### config.mk
export PLATFORM = ihp-sg13g2
export DESIGN_NAME = chk_reg_i
export DESIGN_NICKNAME = d
export VERILOG_FILES = /design/src/rtl/chk_reg_i.sv
export SDC_FILE = /design/constraint.sdc
export NUM_CORES = 1
export LEC_CHECK = 0
export BUFFER_PORTS_ARGS = -buffer_cell sg13g2_buf_4
export CORE_AREA = 18 18 144 147
export DETAILED_ROUTE_END_ITERATION = 10
export DIE_AREA = 0 0 162 165
export HOLD_SLACK_MARGIN = 0.02
export REMOVE_ABC_BUFFERS = 1
export SKIP_LAST_GASP = 1
export SLEW_MARGIN = 20
export SYNTH_ARGS = -nofsm -noshare
export SYNTH_HDL_FRONTEND = slang
export SYNTH_SLANG_ARGS = --single-unit
### constraint.sdc
create_clock -name clk -period 2.8 [get_ports clk]
set_input_delay 0.14 -clock clk [delete_from_list [all_inputs] [get_ports clk]]
set_output_delay 0.14 -clock clk [all_outputs]
set_load 0.005 [all_outputs]
### src/rtl/chk_reg_i.sv
// -----------------------------------------------------------------------------
// chk_reg_i
//
// Receiving-end checker for the initialised / inverting register stream.
// It watches the 8-bit bus `dato` and confirms three properties:
//   * the stream arms on the start pattern INI,
//   * every change is the bitwise inversion of the last accepted value,
//   * changes keep coming at least once every TMAX = 2^(N0+1) cycles.
//
// State encoding on `estado`: 00 BUSCA (searching), 01 ENGANCHADO (locked),
// 10 FALLO (one-cycle failure pulse). Encoding 11 falls back to BUSCA.
//
// Parameters
//   INI     start pattern that arms the checker
//   N0      prescaler exponent; nominal change period is 2^N0 clk cycles
//
// Ports
//   clk     system clock, rising edge
//   rst_n   asynchronous active-low reset
//   dato    monitored stream, synchronous to clk
//   ok      high only while locked
//   err     sticky error flag, cleared only by reset
//   n_err   error count, saturates at 255
//   n_trans count of accepted inversions, wraps 65535 -> 0
//   estado  current state
//
// All outputs come straight from flops.
// -----------------------------------------------------------------------------
module chk_reg_i #(
  parameter logic [7:0] INI = 8'b00001111,
  parameter int         N0  = 19
) (
  input  logic        clk,
  input  logic        rst_n,
  input  logic [7:0]  dato,
  output logic        ok,
  output logic        err,
  output logic [7:0]  n_err,
  output logic [15:0] n_trans,
  output logic [1:0]  estado
);

  // Stall timer spans 0 .. TMAX-1 with TMAX = 2^(N0+1).
  localparam int TW = N0 + 2;
  // TMAX-1 is (N0+1) ones, i.e. all-ones of width TW shifted right by one.
  localparam logic [TW-1:0] TLAST = {TW{1'b1}} >> 1;

  typedef enum logic [1:0] {
    BUSCA      = 2'b00,
    ENGANCHADO = 2'b01,
    FALLO      = 2'b10
  } st_e;

  st_e             estado_q;
  logic [7:0]      d_q;
  logic [7:0]      prev_q;
  logic [7:0]      ref_q;
  logic [TW-1:0]   tmr_q;
  logic            ok_q;
  logic            err_q;
  logic [7:0]      n_err_q;
  logic [15:0]     n_trans_q;

  // A change is judged on the registered copy against its one-cycle history,
  // so the whole decision path is fully synchronous to clk.
  logic cambio;
  assign cambio = (d_q != prev_q);

  always_ff @(posedge clk or negedge rst_n) begin
    if (!rst_n) begin
      d_q       <= '0;
      prev_q    <= '0;
      ref_q     <= '0;
      tmr_q     <= '0;
      estado_q  <= BUSCA;
      ok_q      <= 1'b0;
      err_q     <= 1'b0;
      n_err_q   <= '0;
      n_trans_q <= '0;
    end else begin
      d_q    <= dato;
      prev_q <= d_q;

      case (estado_q)
        BUSCA: begin
          tmr_q <= '0;
          if (d_q == INI) begin
            ref_q    <= d_q;
            estado_q <= ENGANCHADO;
            ok_q     <= 1'b1;
          end
        end

        ENGANCHADO: begin
          // A change is always judged first: a valid inversion that lands on
          // the last timer count is accepted rather than flagged as a stall.
          if (cambio) begin
            if (d_q == ~ref_q) begin
              ref_q     <= d_q;
              tmr_q     <= '0;
              n_trans_q <= n_trans_q + 16'd1;
            end else begin
              estado_q <= FALLO;
              ok_q     <= 1'b0;
              err_q    <= 1'b1;
              tmr_q    <= '0;
              if (n_err_q != 8'hFF) n_err_q <= n_err_q + 8'd1;
            end
          end else if (tmr_q == TLAST) begin
            estado_q <= FALLO;
            ok_q     <= 1'b0;
            err_q    <= 1'b1;
            tmr_q    <= '0;
            if (n_err_q != 8'hFF) n_err_q <= n_err_q + 8'd1;
          end else begin
            tmr_q <= tmr_q + TW'(1);
          end
        end

        FALLO: begin
          // One-cycle pulse; re-arming happens from BUSCA.
          estado_q <= BUSCA;
          ok_q     <= 1'b0;
          tmr_q    <= '0;
        end

        default: begin
          estado_q <= BUSCA;
          ok_q     <= 1'b0;
          tmr_q    <= '0;
        end
      endcase
    end
  end

  assign ok      = ok_q;
  assign err     = err_q;
  assign n_err   = n_err_q;
  assign n_trans = n_trans_q;
  assign estado  = estado_q;

endmodule
### ihp-sg13g2_excerpts/config.mk
# Some lines of ihp-sg13g2/config.mk
# The design's config.mk overrides what is set with ?=.
export DONT_USE_CELLS += \
sg13g2_lgcp_1 \
sg13g2_sighold \
sg13g2_slgcp_1 \
sg13g2_dfrbp_2
export MIN_ROUTING_LAYER    ?= Metal2
export MAX_ROUTING_LAYER    ?= Metal5
### ihp-sg13g2_excerpts/tech.lef
# Some lines of ihp-sg13g2/lef/sg13g2_tech.lef
LAYER Metal2
  TYPE ROUTING ;
  DIRECTION VERTICAL ;
  PITCH 0.48 ;
  WIDTH 0.20 ;
END Metal2
LAYER Metal3
  TYPE ROUTING ;
  DIRECTION HORIZONTAL ;
  PITCH 0.42 ;
  WIDTH 0.20 ;
END Metal3
LAYER Metal4
  TYPE ROUTING ;
  DIRECTION VERTICAL ;
  PITCH 0.48 ;
  WIDTH 0.20 ;
END Metal4
LAYER Metal5
  TYPE ROUTING ;
  DIRECTION HORIZONTAL ;
  PITCH 0.42 ;
  WIDTH 0.20 ;
END Metal5
# Some lines of ihp-sg13g2/lef/sg13g2_stdcell.lef
SITE CoreSite
  CLASS CORE ;
  SIZE 0.48 BY 3.78 ;
END CoreSite
### ihp-sg13g2_excerpts/setRC.tcl
# Some lines of ihp-sg13g2/setRC.tcl
# kohm/um and pF/um, for estimates until the routed wires are extracted.
set_layer_rc -layer Metal2 -resistance 2.53519E-03 -capacitance 1.69121E-04
set_layer_rc -layer Metal3 -resistance 1.54329E-03 -capacitance 1.82832E-04
set_layer_rc -layer Metal4 -resistance 6.31424E-04 -capacitance 1.66454E-04
set_layer_rc -layer Metal5 -resistance 6.84051E-04 -capacitance 8.57431E-05
set_wire_rc -signal -resistance 2.07259E-03 -capacitance 1.73072E-04
set_wire_rc -clock -resistance 2.48603E-03 -capacitance 1.44812E-04
### ihp-sg13g2_excerpts/cells.lib
/* An excerpt, not the whole library; the values are those that the flow read. It holds, for a
   selection of cell families, the type with the most instances after synthesis of the first run.
   Some cells of the worst setup path after synthesis of the first run are included. Delay tables
   are given for some arcs of that path. Other cells, attributes and tables are omitted. */
/* ihp-sg13g2/lib/sg13g2_stdcell_typ_1p20V_25C.lib */
library (sg13g2_stdcell_typ_1p20V_25C) {
  delay_model : table_lookup;
  capacitive_load_unit (1,pf);
  leakage_power_unit : "1pW";
  time_unit : "1ns";
  voltage_unit : "1V";
  input_threshold_pct_fall : 50;
  input_threshold_pct_rise : 50;
  nom_temperature : 25;
  nom_voltage : 1.2;
  output_threshold_pct_fall : 50;
  output_threshold_pct_rise : 50;
  slew_lower_threshold_pct_fall : 20;
  slew_lower_threshold_pct_rise : 20;
  slew_upper_threshold_pct_fall : 80;
  slew_upper_threshold_pct_rise : 80;
  operating_conditions (sg13g2_stdcell_typ_1p20V_25C) {
    process : 1;
    temperature : 25;
    voltage : 1.2;
  }
  lu_table_template (TIMING_DELAY_7x7ds1) {
    variable_1 : input_net_transition;
    variable_2 : total_output_net_capacitance;
  }
  cell (sg13g2_dfrbpq_1) {
    area : 48.9888;
    cell_leakage_power : 510.516;
    pin (Q) {
      direction : "output";
      function : "IQ";
    }
    pin (CLK) {
      direction : "input";
      capacitance : 0.00276968;
    }
    pin (D) {
      direction : "input";
      capacitance : 0.00141962;
    }
    pin (RESET_B) {
      direction : "input";
      capacitance : 0.00508666;
    }
    ff (IQ,IQN) {
      clear : "RESET_B'";
      clocked_on : "CLK";
      next_state : "D";
    }
  }
  cell (sg13g2_nand2_1) {
    area : 7.2576;
    cell_leakage_power : 81.2456;
    pin (Y) {
      direction : "output";
      function : "!(A*B)";
    }
    pin (A) {
      direction : "input";
      capacitance : 0.00288593;
    }
    pin (B) {
      direction : "input";
      capacitance : 0.00297812;
    }
  }
  cell (sg13g2_nand4_1) {
    area : 10.8864;
    pin (Y) {
      direction : "output";
      function : "!(A*B*C*D)";
      timing () {
        related_pin : "B";
        timing_sense : negative_unate;
        timing_type : combinational;
        cell_fall (TIMING_DELAY_7x7ds1) {
          index_1 ("0.0186, 0.0966, 0.174, 0.3294, 0.6408, 1.263, 2.5074");
          index_2 ("0.001, 0.0234, 0.039, 0.0648, 0.108, 0.18, 0.3");
          values ( \
            "0.0712232, 0.249198, 0.371532, 0.573904, 0.912287, 1.4768, 2.41725", \
            "0.0971045, 0.281225, 0.404159, 0.607289, 0.945852, 1.51009, 2.45048", \
            "0.115536, 0.311595, 0.435433, 0.638403, 0.97753, 1.54208, 2.48256", \
            "0.142168, 0.366828, 0.495835, 0.701153, 1.0408, 1.60588, 2.54714", \
            "0.179651, 0.458491, 0.602686, 0.821321, 1.16821, 1.73442, 2.67545", \
            "0.235331, 0.597597, 0.774187, 1.02576, 1.4034, 1.98936, 2.93715", \
            "0.322433, 0.80121, 1.02814, 1.34115, 1.78887, 2.44142, 3.4374" \
          );
        }
      }
    }
    pin (A) {
      direction : "input";
      capacitance : 0.00287103;
    }
    pin (B) {
      direction : "input";
      capacitance : 0.00301034;
    }
    pin (C) {
      direction : "input";
      capacitance : 0.00302907;
    }
    pin (D) {
      direction : "input";
      capacitance : 0.00299934;
    }
  }
  cell (sg13g2_nor2_1) {
    area : 7.2576;
    cell_leakage_power : 82.9235;
    pin (Y) {
      direction : "output";
      function : "!(A+B)";
    }
    pin (A) {
      direction : "input";
      capacitance : 0.00304068;
    }
    pin (B) {
      direction : "input";
      capacitance : 0.00291906;
    }
  }
  cell (sg13g2_nor4_2) {
    area : 21.7728;
    pin (Y) {
      direction : "output";
      function : "!(A+B+C+D)";
      timing () {
        related_pin : "C";
        timing_sense : negative_unate;
        timing_type : combinational;
        cell_rise (TIMING_DELAY_7x7ds1) {
          index_1 ("0.0186, 0.0966, 0.174, 0.3294, 0.6408, 1.263, 2.5074");
          index_2 ("0.001, 0.0468, 0.078, 0.1296, 0.216, 0.36, 0.6");
          values ( \
            "0.0914896, 0.366506, 0.550948, 0.855455, 1.36546, 2.2153, 3.6316", \
            "0.115165, 0.392629, 0.577629, 0.883228, 1.39341, 2.24354, 3.6603", \
            "0.13108, 0.416917, 0.602156, 0.908036, 1.41844, 2.26848, 3.6865", \
            "0.153907, 0.466131, 0.653109, 0.959166, 1.47017, 2.32141, 3.73868", \
            "0.184139, 0.555214, 0.753106, 1.06475, 1.57717, 2.42881, 3.84633", \
            "0.230443, 0.693614, 0.92144, 1.25852, 1.78741, 2.64101, 4.05772", \
            "0.308915, 0.898428, 1.17894, 1.57503, 2.16212, 3.05847, 4.48963" \
          );
        }
      }
    }
    pin (A) {
      direction : "input";
      capacitance : 0.00575888;
    }
    pin (B) {
      direction : "input";
      capacitance : 0.00571716;
    }
    pin (C) {
      direction : "input";
      capacitance : 0.00567206;
    }
    pin (D) {
      direction : "input";
      capacitance : 0.00553397;
    }
  }
  cell (sg13g2_xnor2_1) {
    area : 14.5152;
    cell_leakage_power : 194.767;
    pin (Y) {
      direction : "output";
      function : "!(A^B)";
    }
    pin (A) {
      direction : "input";
      capacitance : 0.00562179;
    }
    pin (B) {
      direction : "input";
      capacitance : 0.00508831;
    }
  }
}
# Word level (Yosys, flattened, before mapping)
# Cells that the tools add are included.
dict set report classes {
  n_bitwise 1
  eq_ne 12
  addsub 3
  n_reduce_logical 7
  n_mux 24
}
# cell n
set ops {}
lappend ops {{21-bit 2-to-1 mux} 3}
lappend ops {{8-bit 2-to-1 mux} 7}
lappend ops {{21-bit by 1-bit adder with 21-bit output (second input constant)} 1}
lappend ops {{21-bit by 20-bit equality test with 1-bit output (second input constant)} 1}
lappend ops {{16-bit by 1-bit adder with 16-bit output (second input constant)} 1}
lappend ops {{8-bit one-hot mux with 2 select lines} 1}
lappend ops {{3-bit AND reduction} 3}
lappend ops {{8-bit by 1-bit adder with 8-bit output (second input constant)} 1}
lappend ops {{8-bit by 4-bit equality test with 1-bit output (second input constant)} 1}
lappend ops {{8-bit equality test} 1}
lappend ops {{2-bit 2-to-1 mux} 4}
lappend ops {{2-bit != test (second input constant)} 4}
lappend ops {{8-bit != test} 1}
lappend ops {{8-bit != test (second input constant)} 1}
lappend ops {{8-bit inverter} 1}
lappend ops {{1-bit 2-to-1 mux} 7}
lappend ops {{3-bit != test (second input constant)} 2}
lappend ops {{2-bit one-hot mux with 2 select lines} 1}
lappend ops {{4-bit AND reduction} 1}
lappend ops {{2-bit nonzero test} 2}
lappend ops {{2-bit by 1-bit equality test with 1-bit output (second input constant)} 1}
lappend ops {{2-bit logical NOT} 1}
lappend ops {{1-bit one-hot mux with 2 select lines} 1}
dict set report word_totals {
  reg_bits 73
  elab_cells 56
  inputBits 10
}

# Depth between registers and ports, before layout
# Gate-level depths: netlist of the first run.
dict set report logic_depth {
  depth_word 5
  depth_mapped 7
}

# Least setup slack after synthesis of the first run
# No wires, ideal clock.
dict set report synth_path {
  path_type {reg-to-reg}
  start {register tmr_q[0]}
  end {register n_err_q[6], in the netlist n_err[6]}
  arrival_time_ns 1.230
  path_stages_with_launch 6
  setup_slack_ns 1.452
  period_less_slack_ns 1.348
  t_required_ns 2.682
  setup_time_ns 0.118
  cell_sequence {dfrbpq_1 nand4_1 or4_1 nor4_2 o21ai_1 mux2_1}
}
dict set report synth_via {
  elab_chain_cells 3
}
# element line_no
set synth_lines {}
lappend synth_lines {{start, declared} 58} ;# logic [TW-1:0] tmr_q;
lappend synth_lines {{start signal, assigned} 116} ;# tmr_q <= tmr_q + TW'(1);
lappend synth_lines {{21-bit by 20-bit equality test with 1-bit output} 109} ;# end else if (tmr_q == TLAST) begin
lappend synth_lines {{2-bit nonzero test (no line)} -}
lappend synth_lines {{3-bit AND reduction (no line)} -}
lappend synth_lines {{end signal, assigned} 107} ;# if (n_err_q != 8'hFF) n_err_q <= n_err_q + 8'd1;
lappend synth_lines {{end signal, assigned} 114} ;# if (n_err_q != 8'hFF) n_err_q <= n_err_q + 8'd1;
lappend synth_lines {{end, declared} 61} ;# logic [7:0] n_err_q;
# No other way between the ends.
# A chain may end at the register's enable or synchronous reset.

# Final worst setup path of the first run
dict set report layout_path {
  start {register d_q[4]}
  end {register ref_q[0]}
}
dict set report layout_via {
  elab_chain_cells 3
  elab_cells_between_ends 7
  cone_classes {eq/ne (6); reduce/logical (1)}
}
# element line_no
set layout_lines {}
lappend layout_lines {{start, declared} 55} ;# logic [7:0] d_q;
lappend layout_lines {{start signal, assigned} 81} ;# d_q <= dato;
lappend layout_lines {{8-bit equality test, or another cell as far along} 98} ;# if (d_q == ~ref_q) begin
lappend layout_lines {{2-bit != test (no line)} -}
lappend layout_lines {{4-bit AND reduction (no line) *} -}
lappend layout_lines {{end signal, assigned} 88} ;# ref_q <= d_q;
lappend layout_lines {{end signal, assigned} 99} ;# ref_q <= d_q;
lappend layout_lines {{end, declared} 57} ;# logic [7:0] ref_q;
# Mark *: on every way between the ends. The rest lies on a longest branch, timed or not.

# Cells and area after synthesis of the first run, for the excerpt's cell types
# cell_type n area_um2
set synth_cells_by_type {}
lappend synth_cells_by_type {dfrbpq_1 72 3527.2}
lappend synth_cells_by_type {xnor2_1 31 450.0}
lappend synth_cells_by_type {nor2_1 26 188.7}
lappend synth_cells_by_type {nand2_1 19 137.9}
lappend synth_cells_by_type {nand4_1 14 152.4}
lappend synth_cells_by_type {nor4_2 1 21.8}
lappend synth_cells_by_type {{types not in the excerpt (15)} 136 1455.1}
lappend synth_cells_by_type {{all cells} 299 5933.1}

# Worst setup path after synthesis of the first run, arc by arc
# No wires, ideal clock.
dict set report synth_path_start {
  path_type {reg-to-reg}
  launch_clock_arrival_ns 0.0000
}
# cell_type pins edges input_transition_ns load_pF arc_delay_ns
set synth_arcs {}
lappend synth_arcs {dfrbpq_1 CLK->Q rise->rise 0.0000 0.0200 0.2025}
lappend synth_arcs {nand4_1 B->Y rise->fall 0.0900 0.0147 0.2074}
lappend synth_arcs {or4_1 A->X fall->fall 0.1974 0.0056 0.2539}
lappend synth_arcs {nor4_2 C->Y fall->rise 0.0514 0.0306 0.2796}
lappend synth_arcs {o21ai_1 A2->Y rise->fall 0.3155 0.0082 0.1372}
lappend synth_arcs {mux2_1 S->X fall->rise 0.0937 0.0014 0.1489}
dict set report synth_path_end {
  arrival_time_ns 1.2296
  t_required_ns 2.6816
  setup_slack_ns 1.4520
}

==> results of run 1 <==
-- cells in the final DEF, fill, tap and decap left out, types with 10 or more instances in the layout --
cell | netlist | layout
sg13g2_nand2_1 | 19 | 19
sg13g2_nand3_1 | 10 | 10
sg13g2_buf_8 | 0 | 16
sg13g2_dfrbpq_1 | 72 | 72
sg13g2_nand4_1 | 14 | 14
sg13g2_o21ai_1 | 14 | 14
sg13g2_buf_4 | 0 | 38
sg13g2_nor3_1 | 17 | 17
sg13g2_buf_1 | 8 | 18
sg13g2_xor2_1 | 23 | 23
sg13g2_nor4_1 | 15 | 15
sg13g2_mux2_1 | 12 | 12
sg13g2_xnor2_1 | 31 | 31
sg13g2_nor2_1 | 26 | 26
sg13g2_inv_1 | 18 | 26
-- per-stage QoR --
step                      hold slack (ps)  utilization
final                                 267        0.454
after global routing                  237        0.454
after CTS                             253        0.454
after detailed placement              232        0.417
after global placement                233        0.417
after floorplan                       172            -
-- synth_stat cells (8+ instances only) --
master / number
sg13g2_nor2_1: 26
sg13g2_dfrbpq_1: 72
sg13g2_o21ai_1: 14
sg13g2_nand4_1: 14
sg13g2_nand3_1: 10
sg13g2_xnor2_1: 31
sg13g2_buf_1: 8
sg13g2_mux2_1: 12
sg13g2_nor3_1: 17
sg13g2_inv_1: 18
sg13g2_nand2_1: 19
sg13g2_nor4_1: 15
sg13g2_xor2_1: 23
-- power by group --
group	internal, mW	switching (mW)	total (mW)
combinational	0.0330	0.0271	0.0601
sequential	1.41	0.0125	1.42
clock	0.438	0.272	0.711
-- worst max path at each step --
stage,startpoint,end,slack (ps)
after floorplan,d_q[3],ref_q[2],1310
after global placement,d_q[3],ref_q[3],1030
after detailed placement,d_q[3],ref_q[4],950
after CTS,d_q[3],ref_q[0],950
after global routing,d_q[3],ref_q[4],780
final,d_q[4],ref_q[0],930
-- per-layer routing --
| layer | vias to the layer above | share of wire | global-route usage |
|---|---|---|---|
| Metal5 | - | 0 | 0 |
| Metal4 | 0 | 0.0093 | 0 |
| Metal3 | 16 | 0.47 | 0.0812 |
| Metal2 | 1001 | 0.52 | 0.121 |
| Metal1 | 1240 | - | - |
-- state kept, by name, summed over array words and instances, names as in the netlist --
name	cells
tmr_q	21
n_trans	16
d_q	8
n_err	8
prev_q	8
ref_q	8
estado	2
err	1
-- worst max-delay path, delay by kind of cell, from the launching register on --
kind / cells / cell delay (ps)
multiplexers: 1 / 250
flip-flops: 1 / 220
XOR/XNOR: 1 / 120
AO/OA/AOI/OAI: 1 / 510
AND/OR/NAND/NOR: 2 / 660
-- layout make-up --
| type | instances | area (µm²) |
|---|---|---|
| fill | 915 | 8560 |
| sequential | 72 | 3530 |
| multi-input combinational | 201 | 2250 |
| timing repair buffer | 64 | 815 |
| clock buffer | 17 | 392 |
| inverter | 18 | 98.0 |
| clock inverter | 8 | 43.5 |
-- cell families after synthesis --
| family | after synthesis |
|---|---|
| compound gates | 15 |
| simple gates | 120 |
| mux | 12 |
| xor+xnor | 54 |
| buf+inv | 26 |
| flops | 72 |
-- what timing repair did --
item,4_1_cts,5_1_grt
setup buffers,0,0
endpoints found under the setup margin,0,0
hold endpoints to repair,11,0
hold buffers,9,0
==> qor.yml, run 1 <==
route:
  routed_wirelength_um: 9040
  route.detailed.drc: 0
  first_pass_iters: 4
  route.vias.total: 2257
  metal3_wirelength_um: 4230
  routed_wire_length_per_instance_um: 23.8
  wl_metal4_um: 84
  drtAntennaViolNets: 0
  wl_metal2_um: 4730
  viasPerCell: 5.94
  drtIter0Drc: 111
timing:
  setup_viol_count_final: 0
  fin_tns_setup_ps: 0
  max_slew_headroom_at_the_worst_pin: 0.794
  pins_over_their_fanout_limit: 1
  finClkSkew_ps: 4.05
  unrepaired_setup_endpoints_after_global_routing: "false"
  timing.final.ws_setup_ps: 927
  post_route_clock_period_utilization: 0.669
  report.final.slew_viol_count: 0
  worst-slew-pin-transition_ps: 517
  timing_hold_violations_final: 0
  timing.final.crit_period_ps: 1870
  fmaxAchievable_mhz: 534
clock_tree:
  clk_latency_ps: 330
  clock_tree_from_tritoncts: "done"
  clkSinkCount: 72
  clk_transition_reported_paths_ps: 30
  number_of_clock_buffers_inserted_by_tritoncts: 17
  cts_root_buffer: "sg13g2_buf_4"
  cts_max_path_buffers: 2
  cts-resized-gates: 0
  cts.htree.levels: 4
floorplanning:
  initial_core_util: 0.378
  taps: 0
  die_height_um: 165
  die_width_um: 162
  core-area_um2: 15700
  io-pin-count: 38
  floorplan.rows: 33
  design.die.area_um2: 26700
synthesis:
  synth_compound_gate_area_share: 0.0232
  yosys_most_used_dff: "sg13g2_dfrbpq_1"
  synth_seq_area_share: 0.594
  flop_and_latch_count_out_of_synthesis: 72
  number_of_warning_messages_in_the_yosys_log: 1
  synthesis.area_um2: 5930
  synthesis.area_per_instance_um2: 19.8
  synth_largest_type_area_fraction: 0.594
  post_synth_mux_area_share: 0.0367
  postSynthCellCount: 299
  post_synth_xor_area_fraction: 0.132
  basic_gate_share_of_the_synthesized_area_counting_and_or_nand_and_nor_cells: 0.187
  synthDistinctLibCells: 21
  dominant_combinational_cell_family_by_area_after_synthesis: "simple AND/OR/NAND/NOR gates"
  ys_top_cells_by_area: "sg13g2_dfrbpq_1, sg13g2_xnor2_1, sg13g2_xor2_1"
  synth_top_cell_by_area: "sg13g2_dfrbpq_1"
setup_path:
  critPathRequiredTime_ps: 3010
  cp_slowest_stage_delay_ps: 510
  crit-reg2reg-capture: "ref_q[0]"
  worst_setup_path_end_kind: "register"
  r2r_setup_slack_ps: 930
  worst-endpoint-arrival_ps: 2080
  crit_path_cell_trace: "xnor2_1 > nor4_1 > nand3_1 > o21ai_1 > mux2_1"
  critPathMaxFanout: 8
  crit_path_top_delay_cell: "sg13g2_o21ai_1"
  regToRegStartpoint: "d_q[4]"
  start_kind: "register"
  r2r_cells: 5
  criticalPathCategory: "reg -> reg"
pwr:
  p_per_area_nw_per_um2: 308
  total_power_mw: 2.19
  power_leakage_nw: 575
  peakVddDrop_mv: 3.38
worst_hold_path:
  min_delay_worst_endpoint: "prev_q[2]"
  hold_path_class: "reg -> reg"
  min_delay_path_depth: 0
  hold_start: "d_q[2]"
placement:
  hpwlAfterDp_um: 6810
  place_inst: 346
  area_of_placed_instances_um2: 6540
  numPortBuffers: 37
  gp_congestion: 0.465
  pre_cts_ws_ps: 951
layout:
  layout-area-overhead-vs-synth_pct: 20.1
  instances_no_fill: 380
  drive_gt1_frac: 0.145
  number_of_nets_in_the_layout: 384
  postLayoutCellArea_um2: 7130
  antenna-diode-count: 0
grt:
  grt_start_max_net_pins: 17
  number_of_global_route_vias_before_repair: 2353
  grt_antenna_before_repair: 0
  grt_overflow: 0
  grt_pass1_wl_um: 14700
  groute.usage.overall: 0.0493
status:
  failed_checks: "max-fanout violations"
  run_status: "complete, but fails checks"
run:
  max-cap-violations: 0
Note: power is estimated with default switching activity, not from simulation.
==> inputs of run 2 (changes only) <==
==> constraint.sdc (replaced) <==
create_clock -name clk -period 1.6 [get_ports clk]
set_input_delay 0.08 -clock clk [delete_from_list [all_inputs] [get_ports clk]]
set_output_delay 0.08 -clock clk [all_outputs]
set_load 0.005 [all_outputs]
==> qor.yml, run 2 (same netlist as run 1, synthesis figures left out) <==
setup_path:
  crit_path_top_delay_cell: "sg13g2_o21ai_1"
  crit_path_cell_trace: "xnor2_1 > nor4_1 > nand3_1 > o21ai_1 > mux2_1"
  worst_setup_path_end_kind: "register"
  critPathRequiredTime_ps: 1820
  criticalPathCategory: "reg -> reg"
  worst-endpoint-arrival_ps: 1690
  cp_slowest_stage_delay_ps: 400
  start_kind: "register"
  critPathMaxFanout: 6
  critical_path.n_buffers_inverters: 0
  critical-path-top-delay-family: "compound AO/OA/AOI/OAI gates"
floorplanning:
  io-pin-count: 38
  taps: 0
  die_width_um: 162
  floorplan.rows: 33
  die_height_um: 165
  core-area_um2: 15700
  initial_core_util: 0.378
  design.die.area_um2: 26700
grt:
  grt_antenna_before_repair: 0
  groute.usage.overall: 0.0498
  grt_overflow: 0
  number_of_global_route_vias_before_repair: 2376
  grt_pass1_wl_um: 14900
  grt_start_max_net_pins: 17
clock_tree:
  clkSinkCount: 72
  number_of_clock_buffers_inserted_by_tritoncts: 17
  cts.htree.levels: 4
  postCtsSetupBuffers: 0
  clk_latency_ps: 340
  cts_root_buffer: "sg13g2_buf_4"
  clock_tree_from_tritoncts: "done"
  cts_max_path_buffers: 2
  clk_transition_reported_paths_ps: 30
pwr:
  p_per_area_nw_per_um2: 534
  p_clk_frac: 0.326
  p_comb_frac: 0.028
  total_switching_power_mw: 0.554
  seqPwrFrac: 0.646
  p_int_mw: 3.29
  power_leakage_nw: 578
  switching_share: 0.144
  total_power_mw: 3.85
  peakVddDrop_mv: 4.08
route:
  routed_wirelength_um: 9140
  metal3_wirelength_um: 4270
  route.detailed.drc: 0
  drtIter0Drc: 153
  wl_metal2_um: 4820
  viasPerCell: 5.85
  route.vias.total: 2294
  first_pass_iters: 4
  drtAntennaViolNets: 0
  wl_metal4_um: 48
  routed_wire_length_per_instance_um: 23.3
placement:
  numPortBuffers: 37
  place_inst: 359
  area_of_placed_instances_um2: 6640
  hpwlAfterDp_um: 6920
  gp_congestion: 0.468
layout:
  layout-area-overhead-vs-synth_pct: 21.5
  fillCellCount: 875
  number_of_nets_in_the_layout: 396
  antenna-diode-count: 0
  instances_no_fill: 392
  largest_register_by_flop_count: "tmr_q"
  postLayoutCellArea_um2: 7210
  mostFrequentLayoutCell: "sg13g2_dfrbpq_1"
  layout_common_cells: "sg13g2_dfrbpq_1, sg13g2_buf_4, sg13g2_xnor2_1"
  drive_gt1_frac: 0.145
  largest_register_ff_count: 21
timing:
  timing.final.crit_period_ps: 1470
  hold_ws_ps: 124
  report.final.slew_viol_count: 0
  unrepaired_setup_endpoints_after_global_routing: "false"
  worst-slew-pin-transition_ps: 456
  setup_viol_count_final: 0
  timing_hold_violations_final: 0
  fmaxAchievable_mhz: 680
  max_slew_headroom_at_the_worst_pin: 0.818
  fin_tns_setup_ps: 0
  post_route_clock_period_utilization: 0.919
  finClkSkew_ps: 3.27
  pins_over_their_fanout_limit: 1
status:
  run_status: "complete, but fails checks"
  failed_checks: "max-fanout violations"
run:
  max-cap-violations: 0
worst_hold_path:
  hold_path_class: "in -> async"
## run 2: cell types whose count changed in the layout (fill, tap and decap cells not counted)
cell                  before  now
sg13g2_buf_1              18   30
sg13g2_buf_2               0    1
sg13g2_dlygate4sd3_1       9    8
sg13g2_nand2_1            19   18
sg13g2_nand2_2             0    1
## run 2: worst register-to-register path, delay by kind of cell, from the launching register on
| kind | cells | stage delay (ps) |
|---|---|---|
| AO/OA/AOI/OAI | 1 | 400 |
| flip-flops | 1 | 220 |
| multiplexers | 1 | 250 |
| XOR/XNOR | 1 | 120 |
| AND/OR/NAND/NOR | 2 | 360 |
## run 2: what timing repair did
action	in CTS	in global routing
setup endpoints to repair	0	9
hold buffers	8	0
endpoints found under the hold margin	8	0
gates resized for setup	0	1
## run 2: metrics by stage
stage	utilization	setup slack, ps
final	0.460	130
after global routing	0.460	5.85
after CTS	0.459	113
after detailed placement	0.423	132
after global placement	0.423	139
after floorplan	-	107
## run 2: final timing paths
check,from,to,slack (ps),cells past startpoint
worst min register to register,d_q[0],prev_q[0],260,0
worst min-delay path,rst_n,err,120,2
worst max-delay path,d_q[4],ref_q[5],130,5
min in group clk,dato[3],d_q[3],210,2
worst max register to register,d_q[4],ref_q[5],130,5
max in group asynchronous,rst_n,n_trans[4],1190,3
## run 2: power groups by stage
stage	Clock (mW)	Combinational (mW)	Sequential [mW]
6_report	1.25	0.108	2.49
5_1_grt	1.37	0.119	2.49
4_1_cts	1.28	0.111	2.49
3_5_place_dp	0	0.0979	2.51
3_3_place_gp	0	0.0960	2.51
2_1_floorplan	0	0.0363	2.51
## run 2: routing by layer
layer   track usage  part of all wire  vias up
Metal4            0            0.0053        0
Metal2        0.123              0.53     1013
Metal5            0                 0        -
Metal3       0.0815              0.47       18
Metal1            -                 -     1263
## run 2: cell type report
class	count	area, µm²	share of cell area
sequential	72	3530	0.489
multi-input combinational	201	2250	0.313
timing repair buffer	76	894	0.124
clock buffer	17	392	0.0544
inverter	18	98.0	0.0136
clock inverter	8	43.5	0.00604
